<file path="src/rtl/mmio_uart_tx.sv">
// mmio_uart_tx: memory-mapped 8N1 UART transmitter with a TX FIFO on the data-memory bus.
// Ports:
//   clock, reset     : system clock, synchronous active-high reset
//   chip_enable      : bus access valid this cycle
//   operation        : 1 = write, 0 = read
//   addr             : byte address; 16-byte window at BASE_ADDR
//   select_signal    : byte lanes, bit0 = data[7:0]
//   write_data       : store data
//   read_data        : combinational load data, 0 when not addressed
//   txd              : serial output, idle high
//   irq              : transmitter-drained interrupt (only with UART_TX_IRQ_EN)
// Registers: 0x0 TXDATA (W), 0x4 STATUS, 0x8 DIVISOR, 0xC IRQ_EN (only with UART_TX_IRQ_EN).
// Optional feature macro: UART_TX_IRQ_EN.
module mmio_uart_tx #(
  parameter logic [31:0] BASE_ADDR       = 32'h1000_0000,
  parameter int          FIFO_DEPTH      = 8,
  parameter logic [15:0] DEFAULT_DIVISOR = 16'd433
) (
  input  logic        clock,
  input  logic        reset,
  input  logic        chip_enable,
  input  logic        operation,
  input  logic [31:0] addr,
  input  logic [3:0]  select_signal,
  input  logic [31:0] write_data,
  output logic [31:0] read_data,
  output logic        txd
`ifdef UART_TX_IRQ_EN
  ,
  output logic        irq
`endif
);
  localparam int AW = $clog2(FIFO_DEPTH);
  localparam int CW = AW + 1;
  typedef enum logic [1:0] {IDLE, START, DATA, STOP} state_t;
  state_t        r_state;
  logic [7:0]    r_mem [FIFO_DEPTH];
  logic [AW-1:0] r_rd;
  logic [AW-1:0] r_wr;
  logic [CW-1:0] r_count;
  logic          r_ovf;
  logic [15:0]   r_div;
  logic [15:0]   r_period;
  logic [15:0]   r_cnt;
  logic [2:0]    r_bit;
  logic [7:0]    r_shift;
  logic          r_txd;
  logic          w_hit;
  logic          w_wr;
  logic [1:0]    w_idx;
  logic          w_full;
  logic          w_empty;
  logic          w_push;
  logic          w_bit_end;
  logic          w_pop;
  logic          w_clr;
  logic [31:0]   w_status;
  logic [31:0]   w_reg3;
  logic          w_unused;
  assign w_hit     = chip_enable && (addr[31:4] == BASE_ADDR[31:4]);
  assign w_idx     = addr[3:2];
  assign w_wr      = w_hit && operation;
  assign w_full    = r_count == CW'(FIFO_DEPTH);
  assign w_empty   = r_count == '0;
  assign w_push    = w_wr && w_idx == 2'd0 && select_signal[0];
  assign w_bit_end = r_cnt == r_period;
  // Pop when idle, or at the last clock of a stop bit so frames run back to back.
  assign w_pop     = !w_empty && (r_state == IDLE || (r_state == STOP && w_bit_end));
  assign w_clr     = w_wr && w_idx == 2'd1 && select_signal[0] && write_data[3];
  assign w_status  = {16'b0, 8'(r_count), 4'b0, r_ovf, w_empty, w_full, r_state != IDLE};
  assign read_data = (w_hit && !operation) ?
                     (w_idx == 2'd1 ? w_status :
                      w_idx == 2'd2 ? {16'b0, r_div} :
                      w_idx == 2'd3 ? w_reg3 : '0) : '0;
  assign txd       = r_txd;
  assign w_unused  = &{1'b0, addr[1:0], select_signal[3:2], write_data[31:16]};
  always_ff @(posedge clock) begin
    if (reset) begin
      r_rd    <= '0;
      r_wr    <= '0;
      r_count <= '0;
      r_ovf   <= 1'b0;
      r_div   <= DEFAULT_DIVISOR;
    end else begin
      // Fullness is judged before this edge's pop: a simultaneous pop frees no slot.
      if (w_push && !w_full) begin
        r_mem[r_wr] <= write_data[7:0];
        r_wr        <= r_wr + 1'b1;
      end
      if (w_pop) r_rd <= r_rd + 1'b1;
      r_count <= r_count + CW'(w_push && !w_full) - CW'(w_pop);
      // A dropped byte beats a same-cycle clear.
      if (w_push && w_full) r_ovf <= 1'b1;
      else if (w_clr) r_ovf <= 1'b0;
      if (w_wr && w_idx == 2'd2 && select_signal[0]) r_div[7:0] <= write_data[7:0];
      if (w_wr && w_idx == 2'd2 && select_signal[1]) r_div[15:8] <= write_data[15:8];
    end
  end
  always_ff @(posedge clock) begin
    if (reset) begin
      r_state  <= IDLE;
      r_txd    <= 1'b1;
      r_cnt    <= '0;
      r_bit    <= '0;
      r_shift  <= '0;
      r_period <= '0;
    end else begin
      case (r_state)
        IDLE, STOP: begin
          if (w_pop) begin
            // Divisor is latched per frame so mid-frame writes only affect the next one.
            r_shift  <= r_mem[r_rd];
            r_period <= r_div;
            r_cnt    <= '0;
            r_state  <= START;
            r_txd    <= 1'b0;
          end else if (r_state == STOP) begin
            if (w_bit_end) begin
              r_cnt   <= '0;
              r_state <= IDLE;
            end else r_cnt <= r_cnt + 16'd1;
          end
        end
        START: begin
          if (w_bit_end) begin
            r_cnt   <= '0;
            r_bit   <= '0;
            r_state <= DATA;
            r_txd   <= r_shift[0];
          end else r_cnt <= r_cnt + 16'd1;
        end
        DATA: begin
          if (w_bit_end) begin
            r_cnt <= '0;
            if (r_bit == 3'd7) begin
              r_state <= STOP;
              r_txd   <= 1'b1;
            end else begin
              r_bit   <= r_bit + 3'd1;
              r_shift <= r_shift >> 1;
              r_txd   <= r_shift[1];
            end
          end else r_cnt <= r_cnt + 16'd1;
        end
        default: r_state <= IDLE;
      endcase
    end
  end
`ifdef UART_TX_IRQ_EN
  logic r_irq_en;
  logic r_irq;
  assign w_reg3 = {31'b0, r_irq_en};
  assign irq    = r_irq;
  always_ff @(posedge clock) begin
    if (reset) begin
      r_irq_en <= 1'b0;
      r_irq    <= 1'b0;
    end else begin
      if (w_wr && w_idx == 2'd3 && select_signal[0]) r_irq_en <= write_data[0];
      r_irq <= r_irq_en && w_empty && r_state == IDLE;
    end
  end
`else
  assign w_reg3 = '0;
`endif
endmodule
</file>
<file path="config.mk">
export PLATFORM = asap7
export DESIGN_NAME = mmio_uart_tx
export DESIGN_NICKNAME = d
export VERILOG_FILES = /design/src/rtl/mmio_uart_tx.sv
export SDC_FILE = /design/constraint.sdc
export NUM_CORES = 1
export LEC_CHECK = 0
export ABC_CLOCK_PERIOD_IN_PS = 520
export BUFFER_PORTS_ARGS = -buffer_cell BUFx4_ASAP7_75t_R
export CAP_MARGIN = 30
export CORE_MARGIN = 0.5
export CORE_UTILIZATION = 59
export CORNER = TC
export DETAILED_ROUTE_END_ITERATION = 8
export PLACE_DENSITY = 0.87
export REMOVE_ABC_BUFFERS = 1
export SYNTH_ARGS = -nofsm -noshare
export SYNTH_HDL_FRONTEND = slang
export SYNTH_SLANG_ARGS = --single-unit
</file>
<file path="constraint.sdc">
# times in ps, capacitances in fF
create_clock -name clock -period 520 [get_ports clock]
set_input_delay 52 -clock clock [delete_from_list [all_inputs] [get_ports clock]]
set_output_delay 52 -clock clock [all_outputs]
set_load 2 [all_outputs]
</file>
Word level (Yosys, flattened, before mapping)
Memory sizes are Yosys's and may differ from the RTL's. A register that Yosys moved wholly into a read port is not among the register bits.
Index checks and enable logic that the tools add are counted.
Widths: inputs -> output; s select.
{"block": "classes", "magnitude_cmp": 0, "eq_ne": 16, "div": 0, "n_mul": 0, "bitwise": 0, "mux": 34, "addsub": 6, "reduce_logical": 33, "shift": 0}
{"op": "$mux 16", "n": 6}
{"op": "$pmux 16 s2", "n": 1}
{"op": "$eq 28x25->1 const B", "n": 1}
{"op": "$mux 8", "n": 3}
{"op": "$add 16x1->16 const B", "n": 1}
{"op": "$eq 16x16->1", "n": 1}
{"op": "$pmux 8 s2", "n": 1}
{"op": "$logic_and 1x1->1", "n": 15}
{"op": "$mux 3", "n": 5}
{"op": "$mux 2", "n": 6}
{"op": "$ne 2x2->1 const B", "n": 5}
{"op": "$add 3x1->3 const B", "n": 3}
{"op": "$mux 1", "n": 9}
{"op": "$reduce_and 4->1", "n": 2}
{"op": "$reduce_bool 2->1", "n": 4}
{"op": "$eq 2x2->1 const B", "n": 3}
{"op": "$ne 3x3->1 const B", "n": 2}
{"op": "$pmux 2 s3", "n": 1}
{"op": "$pmux 3 s2", "n": 1}
{"op": "$reduce_and 5->1", "n": 1}
{"op": "$add 4x1->4", "n": 1}
{"op": "$eq 2x1->1 const B", "n": 2}
{"op": "$eq 4x4->1 const B", "n": 1}
{"op": "$logic_not 2->1", "n": 2}
{"op": "9 further kinds", "n": 12}
{"block": "totals", "wordCells": 102, "in_bits": 72, "ff_bits": 73, "n_memories": 1, "latchBits": 0, "romBits": 0, "output_inout_bits": 33, "ram_bits": 64}
{"memory": "r_mem", "words": 8, "word_bits": 8, "read_ports": 1, "rd_clocked_by_memory_dff": 1, "wr": 1, "line_no": "37", "rtl": "logic [7:0] r_mem [FIFO_DEPTH];"}

Depth between registers and ports, before layout
Gate-level depths: netlist of the first run.
{"block": "logic_depth", "depth_word": 9, "ltp_mapped": 11, "mapped_depth_nobuf": 10}

Worst setup path before layout of the first run
No wires, ideal clock.
{"block": "synth_timing", "path_type": "input to register", "from": "input port addr[24]", "to": "register r_count[2]", "t_required_ps": 502.8, "arrival_ps": 371.0, "setup_slack_ps": 131.8, "cell_stages": 11, "n_path_buf": 1, "setup_ps": 17.2, "path_cell_list": "OR4x1 OR5x1 OR2x2 BUFx6f OR3x1 AND3x1 OAI21x1 FAx1 XNOR2x2 XNOR2x2 AND2x2"}
{"block": "synth_between", "elab_chain_cells": 8}
{"element": "from (decl)", "line_no": "23", "rtl": "input logic [31:0] addr,"}
{"element": "$eq 28x25->1", "line_no": "60", "rtl": "assign w_hit = chip_enable && (addr[31:4] == BASE_ADDR[31:4]);"}
{"element": "$logic_and 1x1->1", "line_no": "60"}
{"element": "$logic_and 1x1->1", "line_no": "62", "rtl": "assign w_wr = w_hit && operation;"}
{"element": "$logic_and 1x1->1 (2 in series)", "line_no": "65", "rtl": "assign w_push = w_wr && w_idx == 2'd0 && select_signal[0];"}
{"element": "$logic_and 1x1->1", "line_no": "91", "rtl": "r_count <= r_count + CW'(w_push && !w_full) - CW'(w_pop);"}
{"element": "$add 4x1->4", "line_no": "91"}
{"element": "$sub 4x1->4", "line_no": "91"}
{"element": "to (signal assigned)", "line_no": "91"}
{"element": "to (decl)", "line_no": "40", "rtl": "logic [CW-1:0] r_count;"}
Every way passes these cells.
A chain may end at the register's enable or synchronous reset.

Worst setup path after layout of the first run
{"block": "layout_timing", "from": "register r_count[0]", "to": "output port read_data[2]"}
{"block": "layout_between", "elab_chain_cells": 3}
{"element": "$logic_not 4->1", "line_no": "64", "rtl": "assign w_empty = r_count == '0;"}
{"element": "$mux 16", "line_no": "72", "rtl": "(w_idx == 2'd1 ? w_status :"}
{"element": "$mux 16", "line_no": "71", "rtl": "assign read_data = (w_hit && !operation) ?"}
{"element": "to (decl)", "line_no": "26", "rtl": "output logic [31:0] read_data,"}
Every way passes these cells.

==> results of run 1 <==
sequential cells by signal, indices dropped and copies added (netlist names), 3 cells and up, named ones only:
signal	cells
r_bit	3
r_wr	3
r_div	16
r_period	16
r_cnt	16
r_count	4
r_shift	8
r_rd	3
r_mem	64
synth_stat cells (17+ instances only):
cell and n:
OA211x2 51, NOR2x1 24, DFFHQNx1 140, INVx1 65, OA21x2 83, XOR2x2 22, OR3x1 22, NAND2x1 119
AND3x1 41, AND2x2 18, AO21x1 28, BUFx2 58, OR4x1 22, AOI211x1 23, OR2x2 17
cells by family (layout without fill, tap and decap cells):
| kind of cell | count (synthesis) | in the layout |
|---|---|---|
| AO/OA/AOI/OAI | 223 | 223 |
| AND/OR/NAND/NOR | 286 | 286 |
| XOR/XNOR | 26 | 26 |
| flip-flops | 140 | 140 |
| buffers and inverters | 141 | 170 |
| other | 1 | 16 |
| adder cells (fa/ha/maj) | 1 | 1 |
layout make-up:
type | instances | share of cell area (%)
Multi-Input combinational cell | 536 | 48.41
Sequential cell | 140 | 34.94
Timing Repair Buffer | 73 | 6.299
Clock buffer | 23 | 3.979
Tap cell | 98 | 2.445
Inverter | 65 | 2.432
Clock inverter | 9 | 0.8981
Tie cell | 16 | 0.5987
stage by stage:
stage / instances / instance area, um^2 / hold WS [ps] / total power (W) / setup WS [ps]
after global placement: 927 / 111.1 / 48.87 / 0.0007794 / 98.95
final: 960 / 116.9 / 4.400 / 0.001107 / 89.18
after global routing: 960 / 116.9 / 0.7695 / 0.001135 / 78.92
after CTS: 960 / 116.9 / 6.399 / 0.001107 / 96.51
after detailed placement: 927 / 111.1 / 49.24 / 0.0007836 / 95.91
after floorplan: 757 / 101.0 / 47.69 / 0.0007251 / 102.2
layer usage:
layer	routed length, um	track usage, %	vias to the layer above
M1	-	-	2854
M2	733	25.89	3856
M3	946	22.40	342
M4	142	2.739	65
M5	47	2.749	0
M6	0	0	0
M7	0	0	-
final timing paths:
path / start / endpoint / depth (start not counted)
setup / recovery: r_count[0] / read_data[2] / 6
hold / removal: write_data[11] / r_div[11] / 2
setup reg to reg: r_count[0] / r_count[2] / 10
hold reg to reg: r_rd[1] / flip-flop / 1
power by group through the flow:
stage	clock network [W]	logic, W	registers, W
floorplan	0	0.000285	0.000441
CTS	0.000330	0.000354	0.000424
global route	0.000339	0.000370	0.000426
finish	0.000329	0.000354	0.000424
detailed placement	0	0.000350	0.000433
global placement	0	0.000347	0.000433
worst max-delay path: cells and delay by family (launching register included):
kind / cells / cell delay, ps
flip-flops: 1 / 71
AND/OR/NAND/NOR: 3 / 107
AO/OA/AOI/OAI: 1 / 35
buffers and inverters: 2 / 75
timing repair:
| item | CTS | global route |
|---|---|---|
| hold endpoints to repair | 1 | 0 |
| gates resized for setup | 0 | 0 |
| hold buffers | 1 | 0 |
| setup buffers | 0 | 0 |
==> results.json, run 1 <==
{
  "status": "completed",
  "cts.sinks": 140,
  "leakagePower_nw": 110.2,
  "vias": 7117,
  "p_switching_w": 0.0003530,
  "synth_fa_ha_area_share_pct": 0.1910,
  "power_density_nw_per_um2": 9472,
  "drcViolationCount": 0,
  "final_common_cell": "DFFHQNx1",
  "rsz0062_at_grt": "false",
  "drv_slew": 0,
  "track_usage_pct": 11.04,
  "pin_count": 105,
  "synth_comb_area_leader": "compound AO/OA/AOI/OAI gates",
  "finalSetupViolCount": 0,
  "postSynthAreaPerCell_um2": 0.1307,
  "hold_viol": 0,
  "drive_above_1_share_pct": 36.43,
  "synth_compound_area_share_pct": 24.53,
  "initial_utilization_pct": 60.33,
  "slowest_stage": "DFFHQNx1",
  "seq_area_um2": 40.84,
  "synthToLayoutAreaGrowth_pct": 9.358,
  "hpwl_um": 1305,
  "post-route-util_pct": 65.97,
  "critPathLaunchType": "flip-flop",
  "root_buffer": "BUFx4",
  "ys_seq_area_share_pct": 38.19,
  "syn_inst": 818,
  "finalSetupTns_ps": 0,
  "multi_input_area_um2": 56.59,
  "reg2reg_slack_ps": 113,
  "drtAntennaViolNets": 0,
  "hp-class": "in -> reg",
  "synth_top_area_cell": "DFFHQNx1",
  "final_cell_mix": "DFFHQNx1 (139), NAND2x1 (119), OA21x2 (83)",
  "avgViaCountPerCell": 7.414,
  "slowest_delay_ps": 71,
  "cts.clk_slew.worst_paths_ps": 17,
  "wire_per_inst_um": 1.948,
  "die_y_um": 14.46,
  "ys_ff_latch": 140,
  "fillers": 849,
  "worstMarginPinSlew_ps": 214.8,
  "clock_skew_ps": 9.012,
  "p_clk_share_pct": 29.7,
  "worstSkewPairLatency_ps": 87,
  "path_cells": "AND3x1 > NAND2x1 > BUFx3 > OA22x2 > NOR2x1 > BUFx4",
  "synth_top_area_share_pct": 38.19,
  "min_period_ps": 430.8,
  "dieArea_um2": 209.1,
  "drv_cap": 0,
  "dieWidth_um": 14.46,
  "synthDistinctLibCells": 36,
  "peakVddDrop_v": 0.002937,
  "cell_internal_pwr_w": 0.0007541,
  "arrival_ps": 379,
  "cts_made_buffers": 17,
  "ys_warn_count": 1,
  "finalCritPeriodShare_pct": 82.85,
  "end_kind": "output pin",
  "synth-simple-area-share_pct": 24.32,
  "row_count": 49,
  "netlist_area_um2": 106.9,
  "max_freq_mhz": 2321,
  "overflow": 0,
  "diodes": 0,
  "critPathRequiredTime_ps": 468,
  "ctsLongestPathBuffers": 2,
  "grt_max_degree": 65,
  "p_comb_share_pct": 32.0,
  "drt-initial-drc-count": 192,
  "worst-path-max-fanout": 14,
  "cts_tree": "done",
  "htreeDepth": 4,
  "core-area_um2": 177.2,
  "seqPwrFrac_pct": 38.3,
  "wirelength_um": 1870,
  "slew_headroom_pct": 32.88,
  "drtPass1Iterations": 4,
  "synth-xor-area-share_pct": 3.901,
  "synth-async-reset-ratio_pct": 0,
  "worstSetupPathType": "reg -> out",
  "gp_congestion": 0.5626,
  "grt_pass1_wl_um": 3017,
  "switching_share_pct": 31.88,
  "port_buffers": 68,
  "fin_nets": 922,
  "synthFlopType": "DFFHQNx1",
  "grt_pass1_vias": 6518,
  "synth.area.top_cells": "DFFHQNx1 (38%), NAND2x1 (9.7%), OA21x2 (7.9%)"
}
Note: power is estimated with default switching activity, not from simulation.
==> run 2, diff against run 1 <==
--- a/config.mk
+++ b/config.mk
@@ -5,14 +5,15 @@
 export SDC_FILE = /design/constraint.sdc
 export NUM_CORES = 1
 export LEC_CHECK = 0
-export ABC_CLOCK_PERIOD_IN_PS = 520
+export ABC_AREA = 1
+export ABC_CLOCK_PERIOD_IN_PS = 390
 export BUFFER_PORTS_ARGS = -buffer_cell BUFx4_ASAP7_75t_R
 export CAP_MARGIN = 30
 export CORE_MARGIN = 0.5
-export CORE_UTILIZATION = 59
+export CORE_UTILIZATION = 53
 export CORNER = TC
 export DETAILED_ROUTE_END_ITERATION = 8
-export PLACE_DENSITY = 0.87
+export PLACE_DENSITY = 0.83
 export REMOVE_ABC_BUFFERS = 1
 export SYNTH_ARGS = -nofsm -noshare
 export SYNTH_HDL_FRONTEND = slang
==> constraint.sdc (replaced) <==
# times in ps, capacitances in fF
create_clock -name clock -period 390 [get_ports clock]
set_input_delay 39 -clock clock [delete_from_list [all_inputs] [get_ports clock]]
set_output_delay 39 -clock clock [all_outputs]
set_load 2 [all_outputs]
==> results.json, run 2 <==
{
  "max_freq_mhz": 2749,
  "port_buffers": 68,
  "final_common_cell": "AO21x1",
  "slowest_stage": "DFFHQNx1",
  "dp_worst_setup_slack_ps": 30.51,
  "hold_viol": 0,
  "synth_top_area_cell": "DFFHQNx1",
  "dieArea_um2": 237.8,
  "wirelength_um": 2059,
  "regMostFlops": "r_mem",
  "cts_made_buffers": 17,
  "slowest_delay_ps": 67,
  "synth_fa_ha_area_share_pct": 0.1852,
  "synthToLayoutAreaGrowth_pct": 13.23,
  "final_area_um2": 124.8,
  "synthFlopType": "DFFHQNx1",
  "yosys.cell_count.top_type": "AO21x1",
  "synthDistinctLibCells": 42,
  "diodes": 0,
  "gp_congestion": 0.5673,
  "leakagePower_nw": 115.5,
  "status": "completed",
  "row_count": 53,
  "cts_resized": 0,
  "cts.sinks": 140,
  "min_period_ps": 363.8,
  "seq_area_um2": 40.82,
  "synth_comb_area_leader": "simple AND/OR/NAND/NOR gates",
  "core-area_um2": 205.5,
  "crit_path_frequent_cell": "NOR2x1",
  "ys_top_cells_by_count": "AO21x1 (144), DFFHQNx1 (140), INVx1 (94), NAND2x1 (87), NOR2x1 (87)",
  "drv_slew": 0,
  "synth_compound_area_share_pct": 25.43,
  "rsz0062_at_grt": "false",
  "worstSetupPathType": "reg -> reg",
  "synth-xor-area-share_pct": 3.069,
  "worst-path-max-fanout": 8,
  "vias": 7682,
  "path_cells": "XOR2x2 > NOR2x1 > NAND2x1 > NOR2x1 > NAND2x2 > AOI21x1 > XNOR2x2 > NAND2x1 > FAx1 > XOR2x2 > NOR2x1",
  "drcViolationCount": 0,
  "fin_nets": 1041,
  "postCtsSetupBuffers": 0,
  "slew_headroom_pct": 61.70,
  "die_y_um": 15.42,
  "post-route-util_pct": 60.71,
  "grt_pass1_wl_um": 3368,
  "ys_warn_count": 1,
  "total_power_w": 0.001574,
  "largest_register_ffs": 64,
  "worstMarginPinSlew_ps": 122.6,
  "worstSkewPairLatency_ps": 86,
  "critPathLaunchType": "flip-flop",
  "multi_input_area_um2": 60.46,
  "cts_tree": "done",
  "fin_ws_ps": 26.22,
  "pin_count": 105,
  "place_area_um2": 118.3,
  "fillers": 1027,
  "initial_utilization_pct": 53.62,
  "hpwl_um": 1458,
  "track_usage_pct": 10.72,
  "clock_skew_ps": 6.637,
  "htreeDepth": 4,
  "dieWidth_um": 15.42,
  "critPathRequiredTime_ps": 464,
  "avgViaCountPerCell": 7.067,
  "peakVddDrop_v": 0.004772,
  "postSynthAreaPerCell_um2": 0.1236,
  "end_kind": "flip-flop",
  "overflow": 0,
  "synth-async-reset-ratio_pct": 0,
  "arrival_ps": 437,
  "ys_seq_area_share_pct": 37.04,
  "final_cell_mix": "AO21x1 (144), DFFHQNx1 (140), INVx1 (94)",
  "synth-simple-area-share_pct": 26.18,
  "finalCritPeriodShare_pct": 93.28,
  "netlist_area_um2": 110.2,
  "syn_inst": 892,
  "grt_pass1_vias": 7061,
  "drtAntennaViolNets": 0,
  "synth.area.top_cells": "DFFHQNx1 (37%), AO21x1 (11%), NAND2x1 (6.9%)",
  "drtPass1Iterations": 4,
  "cts.clk_slew.worst_paths_ps": 16,
  "ys_ff_latch": 140,
  "ctsLongestPathBuffers": 2,
  "finalSetupViolCount": 0,
  "drive_above_1_share_pct": 24.77,
  "hp-class": "in -> reg",
  "drt-initial-drc-count": 189,
  "power_density_nw_per_um2": 12610,
  "root_buffer": "BUFx4",
  "grt_max_degree": 39,
  "drv_cap": 0,
  "synth_top_area_share_pct": 37.04,
  "wire_per_inst_um": 1.894
}
[run 2: worst max-delay path, delay by kind of cell (launching register included)]
family | cells | cell delay, ps
compound gates | 1 | 48
flops | 1 | 67
fa+ha+maj | 1 | 24
simple gates | 6 | 84
xor+xnor | 3 | 127
[run 2: what timing repair did]
item                                    in CTS  in global routing
hold buffers                                 5                  5
endpoints found under the setup margin       0                  0
hold endpoints to repair                    10                  5
[run 2: path summary, 6_finish.rpt]
check | from | end | slack, ps | depth (start not counted)
setup / recovery | r_cnt[10] | r_count[2] | 26 | 11
hold / removal | write_data[0] | r_div[0] | 3 | 3
setup reg to reg | r_cnt[10] | r_count[2] | 26 | 11
hold reg to reg | r_period[12] | r_period[12] | 54 | 1
[run 2: through the flow]
| step | hold slack (ps) | cells | TNS [ps] |
|---|---|---|---|
| after floorplan | 34.69 | 850 | -234.7 |
| after global placement | 54.67 | 1045 | 0 |
| after detailed placement | 55.02 | 1045 | 0 |
| after CTS | 0.6664 | 1082 | 0 |
| after global routing | 0.006030 | 1087 | 0 |
| final | 3.034 | 1087 | 0 |
[run 2: cells by family (layout without fill, tap and decap cells)]
kind of cell    after synthesis  in the layout
flops                       140            140
xor+xnor                     21             21
simple gates                299            299
other cells                   1             16
fa+ha+maj                     1              1
compound gates              277            277
buf+inv                     153            227
[run 2: layout make-up]
class                      count  share of cell area, %
multi-input combinational    598                  48.45
sequential                   140                  32.71
timing repair buffer          99                  7.758
inverter                      96                  3.400
clock buffer                  21                  3.330
tap                          106                  2.477
clock inverter                11                  1.309
tie                           16                 0.5608
[run 2: report_power, final]
group | total (W) | switching, W | leakage, nW | internal (W)
Sequential | 0.000567 | 0.0000462 | 30.5 | 0.000521
Combinational | 0.000573 | 0.000311 | 77.3 | 0.000262
Clock | 0.000433 | 0.000195 | 7.69 | 0.000238
[run 2: per-layer routing]
metal	track usage, %	routed length (um)
M7	0	0
M6	0	0
M5	2.675	68
M4	2.595	176
M3	21.54	1027
M2	25.37	786
